[src/rtl/mdu_pkg.sv]
// Shared definitions for the HI/LO multiply/divide controller: op codes, FSM encoding, default width.
package mdu_pkg;

  localparam int MDU_WIDTH = 32;

  typedef enum logic [2:0] {
    MDU_MULT  = 3'd0,
    MDU_MULTU = 3'd1,
    MDU_DIV   = 3'd2,
    MDU_DIVU  = 3'd3,
    MDU_MTHI  = 3'd4,
    MDU_MTLO  = 3'd5
  } mdu_op_e;

  localparam logic [1:0] ST_IDLE = 2'd0;
  localparam logic [1:0] ST_MUL  = 2'd1;
  localparam logic [1:0] ST_DIV  = 2'd2;
  localparam logic [1:0] ST_DONE = 2'd3;

  // Codes 0..3 are the iterative mul/div ops; 6 and 7 are unused and ignored.
  function automatic logic is_muldiv(input logic [2:0] op);
    return (op[2] == 1'b0);
  endfunction

endpackage

[src/rtl/mdu_div_core.sv]
// One restoring-division step: shift the next dividend bit into the partial remainder and trial-subtract.
module mdu_div_core #(
  parameter int WIDTH = 32
) (
  input  logic [WIDTH-1:0] rem_i,
  input  logic [WIDTH-1:0] quot_i,
  input  logic [WIDTH-1:0] divisor_i,
  output logic [WIDTH-1:0] rem_o,
  output logic [WIDTH-1:0] quot_o
);

  logic [WIDTH:0] shifted;
  logic [WIDTH:0] diff;

  // rem < divisor keeps shifted below 2*divisor, so diff[WIDTH] is exactly the borrow.
  always_comb begin
    shifted = {rem_i, quot_i[WIDTH-1]};
    diff    = shifted - {1'b0, divisor_i};
    if (diff[WIDTH]) begin
      rem_o  = shifted[WIDTH-1:0];
      quot_o = {quot_i[WIDTH-2:0], 1'b0};
    end else begin
      rem_o  = diff[WIDTH-1:0];
      quot_o = {quot_i[WIDTH-2:0], 1'b1};
    end
  end

endmodule

[src/rtl/hilo_mdu_ctrl.sv]
// HI/LO writer for the EX stage: iterative MULT/MULTU/DIV/DIVU plus MTHI/MTLO.
// Define MDU_FAST_MUL_EN to replace the iterative multiply with a single-cycle product.
module hilo_mdu_ctrl
  import mdu_pkg::*;
#(
  parameter int WIDTH = MDU_WIDTH,
  parameter int CNT_W = 6
) (
  input  logic             clk,
  input  logic             rst_n,
  input  logic             start_i,
  input  logic [2:0]       op_i,
  input  logic [WIDTH-1:0] opa_i,
  input  logic [WIDTH-1:0] opb_i,
  input  logic             annul_i,
  output logic             stall_o,
  output logic             done_o,
  output logic             hi_we_o,
  output logic             lo_we_o,
  output logic [WIDTH-1:0] hi_data_o,
  output logic [WIDTH-1:0] lo_data_o,
  output logic [1:0]       dbg_state_o
);

  logic [1:0]       state;
  logic [CNT_W-1:0] cnt;
  logic [WIDTH-1:0] acc_hi, acc_lo, opd;
  logic             div_q, neg_res, neg_rem;

  logic             op_signed, op_is_div, sa, sb, accept;
  logic [WIDTH-1:0] abs_a, abs_b;
  logic [WIDTH-1:0] src_hi, src_lo, src_opd, nxt_hi, nxt_lo;
  logic [WIDTH:0]   mul_sum;
  logic [WIDTH-1:0] mul_hi, mul_lo, div_hi, div_lo;
  logic             step_div;
  logic [2*WIDTH-1:0] prod_fix;
  logic [WIDTH-1:0] fix_hi, fix_lo;

  assign op_signed = (op_i == MDU_MULT) || (op_i == MDU_DIV);
  assign op_is_div = (op_i == MDU_DIV) || (op_i == MDU_DIVU);
  assign sa        = op_signed & opa_i[WIDTH-1];
  assign sb        = op_signed & opb_i[WIDTH-1];
  assign abs_a     = sa ? -opa_i : opa_i;
  assign abs_b     = sb ? -opb_i : opb_i;
  assign accept    = (state == ST_IDLE) && start_i && is_muldiv(op_i);

  // Handshake: EX holds start_i/op_i/operands steady while stall_o is high; stall_o
  // rises combinationally on an accepted mul/div and drops in DONE so EX advances there.
  assign stall_o     = accept || (state == ST_MUL) || (state == ST_DIV);
  assign dbg_state_o = state;

  // The accept cycle performs the first iteration on the fresh magnitudes.
  always_comb begin
    if (state == ST_IDLE) begin
      src_hi   = '0;
      src_lo   = op_is_div ? abs_a : abs_b;
      src_opd  = op_is_div ? abs_b : abs_a;
      step_div = op_is_div;
    end else begin
      src_hi   = acc_hi;
      src_lo   = acc_lo;
      src_opd  = opd;
      step_div = (state == ST_DIV);
    end
  end

  assign mul_sum = {1'b0, src_hi} + (src_lo[0] ? {1'b0, src_opd} : '0);
  assign mul_hi  = mul_sum[WIDTH:1];
  assign mul_lo  = {mul_sum[0], src_lo[WIDTH-1:1]};

  mdu_div_core #(.WIDTH(WIDTH)) u_div_core (
    .rem_i     (src_hi),
    .quot_i    (src_lo),
    .divisor_i (src_opd),
    .rem_o     (div_hi),
    .quot_o    (div_lo)
  );

  assign nxt_hi = step_div ? div_hi : mul_hi;
  assign nxt_lo = step_div ? div_lo : mul_lo;

  // Remainder follows the dividend sign; quotient and product follow the sign difference.
  always_comb begin
    prod_fix = neg_res ? -{acc_hi, acc_lo} : {acc_hi, acc_lo};
    if (div_q) begin
      fix_hi = neg_rem ? -acc_hi : acc_hi;
      fix_lo = neg_res ? -acc_lo : acc_lo;
    end else begin
      fix_hi = prod_fix[2*WIDTH-1:WIDTH];
      fix_lo = prod_fix[WIDTH-1:0];
    end
  end

`ifdef MDU_FAST_MUL_EN
  logic [2*WIDTH-1:0] fast_prod;
  assign fast_prod = {{WIDTH{1'b0}}, abs_a} * {{WIDTH{1'b0}}, abs_b};
`endif

  always_ff @(posedge clk or negedge rst_n) begin
    if (!rst_n) begin
      state     <= ST_IDLE;
      cnt       <= '0;
      acc_hi    <= '0;
      acc_lo    <= '0;
      opd       <= '0;
      div_q     <= 1'b0;
      neg_res   <= 1'b0;
      neg_rem   <= 1'b0;
      done_o    <= 1'b0;
      hi_we_o   <= 1'b0;
      lo_we_o   <= 1'b0;
      hi_data_o <= '0;
      lo_data_o <= '0;
    end else begin
      done_o  <= 1'b0;
      hi_we_o <= 1'b0;
      lo_we_o <= 1'b0;
      if (annul_i) begin
        state <= ST_IDLE;
        cnt   <= '0;
      end else begin
        case (state)
          ST_IDLE: begin
            if (start_i && (op_i == MDU_MTHI)) begin
              hi_we_o   <= 1'b1;
              hi_data_o <= opa_i;
            end else if (start_i && (op_i == MDU_MTLO)) begin
              lo_we_o   <= 1'b1;
              lo_data_o <= opa_i;
            end else if (accept) begin
              div_q   <= op_is_div;
              neg_res <= sa ^ sb;
              neg_rem <= sa;
              if (op_is_div && (opb_i == '0)) begin
                acc_hi  <= opa_i;
                acc_lo  <= '1;
                neg_res <= 1'b0;
                neg_rem <= 1'b0;
                state   <= ST_DONE;
`ifdef MDU_FAST_MUL_EN
              end else if (!op_is_div) begin
                acc_hi <= fast_prod[2*WIDTH-1:WIDTH];
                acc_lo <= fast_prod[WIDTH-1:0];
                state  <= ST_DONE;
`endif
              end else begin
                acc_hi <= nxt_hi;
                acc_lo <= nxt_lo;
                opd    <= src_opd;
                cnt    <= CNT_W'(1);
                state  <= op_is_div ? ST_DIV : ST_MUL;
              end
            end
          end
          ST_MUL, ST_DIV: begin
            acc_hi <= nxt_hi;
            acc_lo <= nxt_lo;
            cnt    <= cnt + CNT_W'(1);
            if (cnt == CNT_W'(WIDTH - 1)) begin
              state <= ST_DONE;
            end
          end
          default: begin
            done_o    <= 1'b1;
            hi_we_o   <= 1'b1;
            lo_we_o   <= 1'b1;
            hi_data_o <= fix_hi;
            lo_data_o <= fix_lo;
            cnt       <= '0;
            state     <= ST_IDLE;
          end
        endcase
      end
    end
  end

endmodule

[config.mk]
export PLATFORM = ihp-sg13g2
export DESIGN_NAME = hilo_mdu_ctrl
export DESIGN_NICKNAME = d
export VERILOG_FILES = /design/src/rtl/mdu_pkg.sv /design/src/rtl/mdu_div_core.sv /design/src/rtl/hilo_mdu_ctrl.sv
export SDC_FILE = /design/constraint.sdc
export NUM_CORES = 1
export LEC_CHECK = 0
export BUFFER_PORTS_ARGS = -buffer_cell sg13g2_buf_2
export CAP_MARGIN = 20
export CORE_ASPECT_RATIO = 0.6
export CORE_MARGIN = 24
export CORE_UTILIZATION = 26
export DETAILED_ROUTE_END_ITERATION = 12
export GPL_TIMING_DRIVEN = 0
export PLACE_DENSITY_LB_ADDON = 0.05
export SLEW_MARGIN = 25
export SYNTH_ARGS = -nofsm -noshare
export SYNTH_HDL_FRONTEND = slang
export SYNTH_SLANG_ARGS = --single-unit
[constraint.sdc]
create_clock -name clk -period 9.25 [get_ports clk]
set_input_delay 2.3125 -clock clk [delete_from_list [all_inputs] [get_ports clk]]
set_output_delay 2.3125 -clock clk [all_outputs]
set_load 0.05 [all_outputs]
== After elaboration in Yosys (flattened, before gate mapping) ==
Cells that the tools add are included.
Storage, ports and cells
  input bits: 71
  output and inout port bits: 70
  bits in registers: 174
  logic and storage cells: 127
Cells by class
  equality and inequality tests: 17
  reduce and logical (&&, ||, !) cells: 22
  bitwise operators: 9
  multiplexer cells: 58
  add/subtract/negate cells: 8
Operator list (count)
  32-bit 2-to-1 mux: 26
  32-bit case mux with 2 select lines: 4
  32-bit negation: 4
  64-bit 2-to-1 mux: 1
  64-bit negation: 1
  32-bit by 32-bit adder with 33-bit output: 1
  33-bit by 32-bit subtractor with 33-bit output: 1
  32-bit logical NOT: 1
  6-bit 2-to-1 mux: 5
  3-bit inequality test, second input constant: 5
  2-bit 2-to-1 mux: 7
  6-bit case mux with 2 select lines: 1
  4-bit AND reduction: 3
  1-bit 2-to-1 mux: 11
  5-bit AND reduction: 2
  6-bit by 1-bit adder with 6-bit output, second input constant: 1
  3-bit by 2-bit == test with 1-bit output, second input constant: 2
  3-bit == test, second input constant: 2
  6-bit by 5-bit == test with 1-bit output, second input constant: 1
  2-bit inequality test, second input constant: 3
  1-bit inverter: 6
  6-bit AND reduction: 1
  1-bit logical AND: 5
  1-bit logical OR: 4
  13 further kinds: 16

== Longest topological paths before layout ==
Gate-level depths: netlist of run 1.
  depth after elaboration: 14
  gate-level depth with buffers: 28
  gate-level depth less buffers: 19

== Cells and area by module ==
From an unflattened synthesis of run 1, not the netlist that was laid out.
Second synthesis, totals
  cells, all modules: 2667
  area total of the unflattened synthesis: 32765.8 um^2
By module, submodules not included
  hilo_mdu_ctrl: seq. area each 8524.1 um^2, cells an instance 2225, area each 28386.1 um^2, instances 1
  mdu_div_core: seq. area each 0.0 um^2, cells an instance 442, area each 4379.6 um^2, instances 1

== Worst setup path after synthesis of run 1 ==
OpenSTA, ideal clock, no wires.
  kind: input to register
  start point: in opa_i[9]
  end point: reg acc_hi[2]
  required time: 9.112 ns
  data arrival time: 5.304 ns
  library setup time: 0.138 ns
  stages on the path: 27
  setup slack: 3.808 ns
  path buffers: 8
  path through: buf_4 or4_1 buf_1 nor4_1 buf_4 and4_1 buf_2 or4_1 nand4_1 nor4_2 a21oi_1 o21ai_1 nand4_1 or2_1 o21ai_1 buf_2 nand3b_1 buf_4 a21o_1 a221oi_1 nand3_1 buf_4 buf_8 nand3_1 xnor2_1 nand2_1 a221oi_1
On the way
  longest elaborated chain between the ends: 12
  elaborated cells on any way between the ends: 14
  those cells by class: add/sub (2); mux (12)
Ends and longest elaborated chain
  start: declaration: line hilo_mdu_ctrl.sv:13  | input logic [WIDTH-1:0] opa_i,
  32-bit negation: line hilo_mdu_ctrl.sv:43  | assign abs_a = sa ? -opa_i : opa_i;
  32-bit 2-to-1 mux (*): line hilo_mdu_ctrl.sv:43
  32-bit 2-to-1 mux (on tied branches): line hilo_mdu_ctrl.sv:56, hilo_mdu_ctrl.sv:57
  32-bit 2-to-1 mux: line hilo_mdu_ctrl.sv:54  | if (state == ST_IDLE) begin
  33-bit by 32-bit subtractor with 33-bit output (*): line mdu_div_core.sv:18  | diff = shifted - {1'b0, divisor_i};
  32-bit 2-to-1 mux (*): line mdu_div_core.sv:19  | if (diff[WIDTH]) begin
  32-bit 2-to-1 mux (*): line hilo_mdu_ctrl.sv:79  | assign nxt_hi = step_div ? div_hi : mul_hi;
  32-bit 2-to-1 mux: line hilo_mdu_ctrl.sv:134  | if (op_is_div && (opb_i == '0)) begin
  32-bit 2-to-1 mux: line hilo_mdu_ctrl.sv:130  | end else if (accept) begin
  32-bit 2-to-1 mux: line hilo_mdu_ctrl.sv:127  | end else if (start_i && (op_i == MDU_MTLO)) begin
  32-bit 2-to-1 mux: line hilo_mdu_ctrl.sv:124  | if (start_i && (op_i == MDU_MTHI)) begin
  32-bit case mux with 2 select lines (*): line hilo_mdu_ctrl.sv:122  | case (state)
  end signal: assignment: line hilo_mdu_ctrl.sv:135  | acc_hi <= opa_i;
  end signal: assignment: line hilo_mdu_ctrl.sv:147  | acc_hi <= nxt_hi;
  end signal: assignment: line hilo_mdu_ctrl.sv:156  | acc_hi <= nxt_hi;
  end: declaration: line hilo_mdu_ctrl.sv:27  | logic [WIDTH-1:0] acc_hi, acc_lo, opd;
Mark *: on every way between the ends. The rest lies on a longest branch, timed or not. The select of a mux whose other input is x is not followed.
A chain may end at the register's enable or synchronous reset.

== Worst setup path after layout of run 1 ==
  start point: reg state[1] (netlist: dbg_state_o[1])
  end point: reg hi_data_o[25]
On the way
  longest elaborated chain between the ends: 4
  elaborated cells on any way between the ends: 8
  those cells by class: eq/ne (3); mux (1); bitwise (1); reduce/logical (3)
Ends and longest elaborated chain
  start: declaration: line hilo_mdu_ctrl.sv:25  | logic [1:0] state;
  start signal: assignment: line hilo_mdu_ctrl.sv:151  | state <= op_is_div ? ST_DIV : ST_MUL;
  2-bit by 1-bit == test with 1-bit output / 2-bit == test (equally long branches): line hilo_mdu_ctrl.sv:122
  2-bit OR reduction: line hilo_mdu_ctrl.sv:122
  1-bit inverter (no source line)
  3-bit AND reduction (no source line)
  end signal: assignment: line hilo_mdu_ctrl.sv:126  | hi_data_o <= opa_i;
  end signal: assignment: line hilo_mdu_ctrl.sv:167  | hi_data_o <= fix_hi;
  end: declaration: line hilo_mdu_ctrl.sv:20  | output logic [WIDTH-1:0] hi_data_o,
Several ways; a longest one is shown, not always the timed one.

==> flow_summary.ini, run 1 <==
[global_route]
number_of_antenna_violations_at_the_first_check_in_global_routing = 0
grt_pass1_wl_mm = 217.1
maximum_number_of_pins_on_one_net_before_global_route_repair = 17
globalRouteOverflowTotal = 0
first_global_vias = 21146
total_global_routing_track_utilization_pct = 13.15

[detailed_routing]
avgViaCountPerCell = 7.036
route.detailed.wl_per_inst_um = 56.49
ant_nets = 0
route.vias.total = 20821
drt-initial-drc-count = 1465
drt_wl_total_mm = 167.2
initial_drt_pass_iterations = 5
detail_route.drc_violations = 0

[clocking]
cts_htree_levels = 5
clockBufferDepth = 3
cts_hold_buf = 0
cts_tree = built
clock_sink_count = 174
post-cts-setup-buffers = 0
clock_transition_time_at_the_flip_flop_clock_pins_of_the_worst_setup_and_hold_paths_ns = 0.02
cts_root_buf = buf_16
numCtsBuffers = 49
clock_latency_ns = 0.32
cts_repair_resized_insts = 0

[flow_run]
max_cap_viol_count = 0

[synthesis]
yosys_warnings = 1
synth.ff_latch_count = 174
post_syn_nets = 2690
synth_seq_area_share_pct = 26.42
synthesis.instances = 2619
synth.lib_cells_used.distinct = 33
synth_area_per_cell_um2 = 12.32
syn_area_um2 = 32270
most_instantiated_flip_flop_cell_in_the_synthesis_netlist = dfrbpq_1

[floorplanning]
well_tap_count = 0
core_region_area_um2 = 122000
io_pins = 141
dieWidth_um = 502.8
dieArea_um2 = 161300
floorplan.initialDensity_pct = 26.45
die_h_um = 320.9
fp-row-count = 71

[finish]
antenna_cells = 0
final_core_utilization_pct = 30.13
fillCellCount = 8543
most-common-layout-cells = 429 x buf_1, 295 x nand2_1, 282 x o21ai_1
final_cell_count_no_fill = 2959
layout_cell_area_excl_fill_um2 = 36760
area_growth_pct = 13.92
share_of_post_route_cells_with_drive_strength_above_1_pct = 8.483
total_nets_final = 3018
most_common_library_cell_in_the_layout_ignoring_fill_and_taps = buf_1

[critical_path]
reg2reg_slack_ns = 0.20
timing.critical_path.depth = 34
worstPathMaxFanout = 8
cp.arrival_ns = 9.24
crit_path_frequent_cell = buf_1
critical_path.slowest_cell = buf_1
worstRegToRegCells = 34
cpPeakStageDelay_ns = 0.43
worst-endpoint-required_ns = 9.44
critical_path.top_delay_family = buffers and inverters
crit_path_category = reg -> reg
r2r-start = dbg_state_o[1]$_DFFE_PN0P_
critical_path_buf_inv_count = 31
start_kind = register
worstSetupStartpoint = dbg_state_o[1]$_DFFE_PN0P_
setup.worst_path.end = hi_data_o[25]$_DFFE_PN0P_
critical_path.endpoint_type = register
crit-reg2reg-capture = hi_data_o[25]$_DFFE_PN0P_

[outcome]
outcome = complete, but fails checks
violations = fanout limit

[power]
leakage_power_nw = 5447
power_density_nw_per_um2 = 118.4
vdd.ir_drop.worst_mv = 4.942

[min_path]
hold_path_startpoint = hi_data_o[15]$_DFFE_PN0P_
min_delay_path_class = reg -> reg
worstHoldPathCells = 2

[sta]
clock_skew_ns = 0.01528
drv_slew = 0
maxSlewHeadroom_pct = 75.03
finalHoldViolations = 0
finalWorstPathRequiredPeriod_ns = 9.047
clock.fmax_mhz = 110.5
fanout_violations = 1
setup-violations-final = 0
fin_tns_setup_ns = 0
ratio_of_final_minimum_period_to_clock_period_pct = 97.81
grt_setup_unrepaired = false
max_slew.worst_pin.slew_ns = 0.6262

[placement]
post_dp_cell_area_um2 = 34460
detailedPlacementHpwl_mm = 142.9
routabilityCongestion = 0.5534
placed_instances = 2896
buffer_ports.inserted = 98
-- kinds of logic after synthesis --
group           synth area share (%)
compound gates                 21.30
xor+xnor                       10.12
buf+inv                        10.69
flops                          26.42
mux                            5.623
simple gates                   25.84
-- per-layer routing --
layer	global-route usage (%)	wire (um)	vias to the layer above
Metal1	-	-	9648
Metal2	22.81	61150	10122
Metal3	27.21	93410	909
Metal4	0.5107	7118	142
Metal5	1.345	5477	-
-- worst reg2reg max path, delay by kind of cell, from the launching register on --
kind | cells | stage delay [ns]
compound gates | 1 | 0.18
mux | 1 | 0.16
simple gates | 1 | 0.12
buf+inv | 31 | 8.30
flops | 1 | 0.17
-- flip-flops by register name, indices dropped and copies added, names as in the netlist --
signal       count
acc_hi          32
acc_lo          32
cnt              6
dbg_state_o      2
div_q            1
done_o           1
hi_data_o       32
hi_we_o          1
lo_data_o       32
lo_we_o          1
neg_rem          1
neg_res          1
opd             32
-- synthesized netlist by cell type, types with 52 or more instances --
cell      number  area [um2]
buf_2         61       553.4
nand3_1       88       798.3
nor2_1       235        1706
a21oi_1      246        2232
nand2_1      295        2141
nor3_1        64       580.6
inv_1        112       609.6
xnor2_1      174        2526
o21ai_1      282        2558
a22oi_1       79       857.0
and2_1        52       471.7
dfrbpq_1     174        8524
mux2_1       100        1814
buf_1        252        1829
-- worst min path at each step --
stage                                           end
final                     hi_data_o[15]$_DFFE_PN0P_
after global routing      hi_data_o[24]$_DFFE_PN0P_
after CTS                 hi_data_o[15]$_DFFE_PN0P_
after detailed placement  lo_data_o[27]$_DFFE_PN0P_
after global placement     lo_data_o[0]$_DFFE_PN0P_
after floorplan                  cnt[4]$_DFFE_PN0P_
-- area by class of cell --
cell class	instances	area, um2	area share [%]
clock buffers	49	2223	6.046
inverters	112	609.6	1.658
repair buffers	277	2192	5.963
clock inverters	14	76.20	0.2073
flip-flops and latches	174	8524	23.19
plain buffers	342	2840	7.725
multi-input cells	1991	20300	55.21
-- stage by stage --
stage | power (W) | setup slack, ns | hold WS (ns)
after floorplan | 0.002445 | 3.808 | 0.2711
after global placement | 0.003117 | 2.084 | 0.2778
after detailed placement | 0.003178 | 0.09057 | 0.2757
after CTS | 0.004308 | 0.08723 | 0.2827
after global routing | 0.004509 | 0.09073 | 0.2961
final | 0.004351 | 0.2026 | 0.2807
-- power breakdown --
group | switching, W | total (W) | internal (W)
combinational | 0.00127 | 0.00182 | 0.000544
sequential | 0.0000767 | 0.00140 | 0.00132
clock | 0.000354 | 0.00113 | 0.000773
total | 0.00170 | 0.00435 | 0.00264
(Power assumes the default switching activity.)
==> inputs of run 2 (changes only) <==
clock period = 7.6 ns   (was 9.25 ns; I/O delays follow)
==> run 2 against run 1 <==
Against the previous run: the run still ends with fanout limit unresolved; maximum frequency rose by 20%; final cell count did not move; worst setup slack got worse by 0.14 ns; via count fell by 0.32%; sequential share of layout area barely moved; sequential power rose by 22%; register-to-register slack got worse by 0.14 ns; total power rose by 22%; die area did not move; largest cell class unchanged; largest power group unchanged.
==> flow_summary.ini, run 2 (synthesized netlist as in run 1, its figures left out) <==
[detailed_routing]
route.detailed.wl_per_inst_um = 56.48
route.vias.total = 20755
drt_wl_total_mm = 167.1
route.metal3.wl_mm = 93.52
drt-initial-drc-count = 1456
ant_nets = 0
initial_drt_pass_iterations = 5
metal4_wirelength_mm = 6.590
avgViaCountPerCell = 7.014
wl_metal2_mm = 61.59
detail_route.drc_violations = 0

[finish]
layout.area.seq_um2 = 8524
most_common_library_cell_in_the_layout_ignoring_fill_and_taps = buf_1
layout_cell_area_excl_fill_um2 = 36790
antenna_cells = 0
fillCellCount = 8543
most-common-layout-cells = 418 x buf_1, 295 x nand2_1, 282 x o21ai_1
share_of_post_route_cells_with_drive_strength_above_1_pct = 8.888
multi_input_area_um2 = 20300
area_growth_pct = 14.01
total_nets_final = 3018

[placement]
detailedPlace.worstSlack_ns = -1.559
post_dp_cell_area_um2 = 34460
detailedPlacementHpwl_mm = 142.9
buffer_ports.inserted = 98
routabilityCongestion = 0.5534

[sta]
fanout_violations = 1
finalHoldViolations = 0
whs_ns = 0.2807
max_slew.worst_pin.slew_ns = 0.6115
finalWorstPathRequiredPeriod_ns = 7.541
setup-violations-final = 0
grt_setup_unrepaired = false
clock_skew_ns = 0.01040
ratio_of_final_minimum_period_to_clock_period_pct = 99.22
drv_slew = 0
maxSlewHeadroom_pct = 75.61
timing.final.ws_setup_ns = 0.05901
clock.fmax_mhz = 132.6

[floorplanning]
io_pins = 141
dieArea_um2 = 161300
fp-row-count = 71
dieWidth_um = 502.8
die_h_um = 320.9
floorplan.initialDensity_pct = 26.45
core_region_area_um2 = 122000
well_tap_count = 0

[power]
internal-power_w = 0.003216
vdd.ir_drop.worst_mv = 5.921
leakage_power_nw = 5446
power_density_nw_per_um2 = 143.9
sequential_power_share_pct = 32.2
power.share.combinational_pct = 41.8
p_switching_w = 0.002074
clock_power_share_pct = 26.0
netSwitchingFraction_pct = 39.16

[clocking]
cts_htree_levels = 5
clock_latency_ns = 0.31
clock_transition_time_at_the_flip_flop_clock_pins_of_the_worst_setup_and_hold_paths_ns = 0.02
cts_tree = built
numCtsBuffers = 49
clockBufferDepth = 3
cts_root_buf = buf_16
post-cts-setup-buffers = 0
clock_sink_count = 174

[critical_path]
worst-endpoint-required_ns = 7.80
crit_path_frequent_cell = buf_2
crit_path_category = reg -> reg
cp.arrival_ns = 7.74
critical_path.slowest_cell = buf_1
start_kind = register
cpPeakStageDelay_ns = 0.33
worstPathMaxFanout = 8
critical_path.endpoint_type = register

[global_route]
grt_pass1_wl_mm = 217.2
number_of_antenna_violations_at_the_first_check_in_global_routing = 0
globalRouteOverflowTotal = 0
first_global_vias = 21150
maximum_number_of_pins_on_one_net_before_global_route_repair = 17
total_global_routing_track_utilization_pct = 13.15

[min_path]
min_delay_path_class = reg -> reg

[flow_run]
max_cap_viol_count = 0

[outcome]
violations = fanout limit
outcome = complete, but fails checks
==> run 2: changes by cell type in the layout (fill, tap and decap cells not counted) <==
cell    change
nor2_1      -1
buf_2      +10
buf_1      -11
nor2_2      +1
buf_4       +1
==> run 2: cell type report <==
cell class / count / share of cell area (%)
Buffer: 342 / 7.728
Clock buffer: 49 / 6.042
Clock inverter: 14 / 0.2071
Inverter: 112 / 1.657
Multi-Input combinational cell: 1991 / 55.18
Sequential cell: 174 / 23.17
Timing Repair Buffer: 277 / 6.017
==> run 2: path summary, 6_finish.rpt <==
kind | startpoint | end | slack (ns) | depth (start not counted)
worst max-delay path | dbg_state_o[1]$_DFFE_PN0P_ | hi_data_o[26]$_DFFE_PN0P_ | 0.06 | 33
worst min-delay path | hi_data_o[15]$_DFFE_PN0P_ | hi_data_o[15]$_DFFE_PN0P_ | 0.28 | 2
min in group asynchronous | rst_n | hi_we_o$_DFF_PN0_ | 2.27 | 3
worst min register to register | hi_data_o[15]$_DFFE_PN0P_ | hi_data_o[15]$_DFFE_PN0P_ | 0.28 | 2
worst max register to register | dbg_state_o[1]$_DFFE_PN0P_ | hi_data_o[26]$_DFFE_PN0P_ | 0.06 | 33
max in group asynchronous | rst_n | acc_lo[16]$_DFFE_PN0P_ | 4.29 | 6
==> run 2: per-stage QoR <==
stage / utilization, % / cells / TNS (ns) / total power (W)
2_1_floorplan: - / 2619 / 0 / 0.002975
3_3_place_gp: 27.18 / 2717 / 0 / 0.003793
3_5_place_dp: 28.24 / 2896 / -110.01 / 0.003868
4_1_cts: 30.15 / 2959 / 0 / 0.005244
5_1_grt: 30.16 / 2959 / 0 / 0.005490
6_report: 30.16 / 2959 / 0 / 0.005295
==> run 2: power by group through the flow <==
stage	Combinational [W]	Clock (W)	Sequential, W
floorplan	0.00109	0	0.00189
global placement	0.00207	0	0.00172
detailed placement	0.00215	0	0.00171
CTS	0.00217	0.00137	0.00171
global route	0.00234	0.00142	0.00173
finish	0.00221	0.00138	0.00171
==> run 2: worst max-delay path, delay by kind of cell (launching register included) <==
| family | cells | cell delay, ns |
|---|---|---|
| buffers and inverters | 29 | 6.43 |
| DFF | 1 | 0.17 |
| muxes | 1 | 0.14 |
| AOI/OAI and AO/OA | 1 | 0.24 |
| and+or+nand+nor | 2 | 0.40 |
==> run 2: metal layers <==
layer | up-vias | GRT usage [%] | part of all wire [%]
Metal5 | - | 1.345 | 3.2
Metal4 | 127 | 0.5107 | 3.9
Metal3 | 862 | 27.21 | 56
Metal2 | 10131 | 22.81 | 37
Metal1 | 9635 | - | -
==> run 2: timing repair <==
action                     CTS  global route
resized for setup           11             4
hold buffers                 0             0
setup endpoints to repair  120            36
pin swaps                    0             0
cloned                       0             0
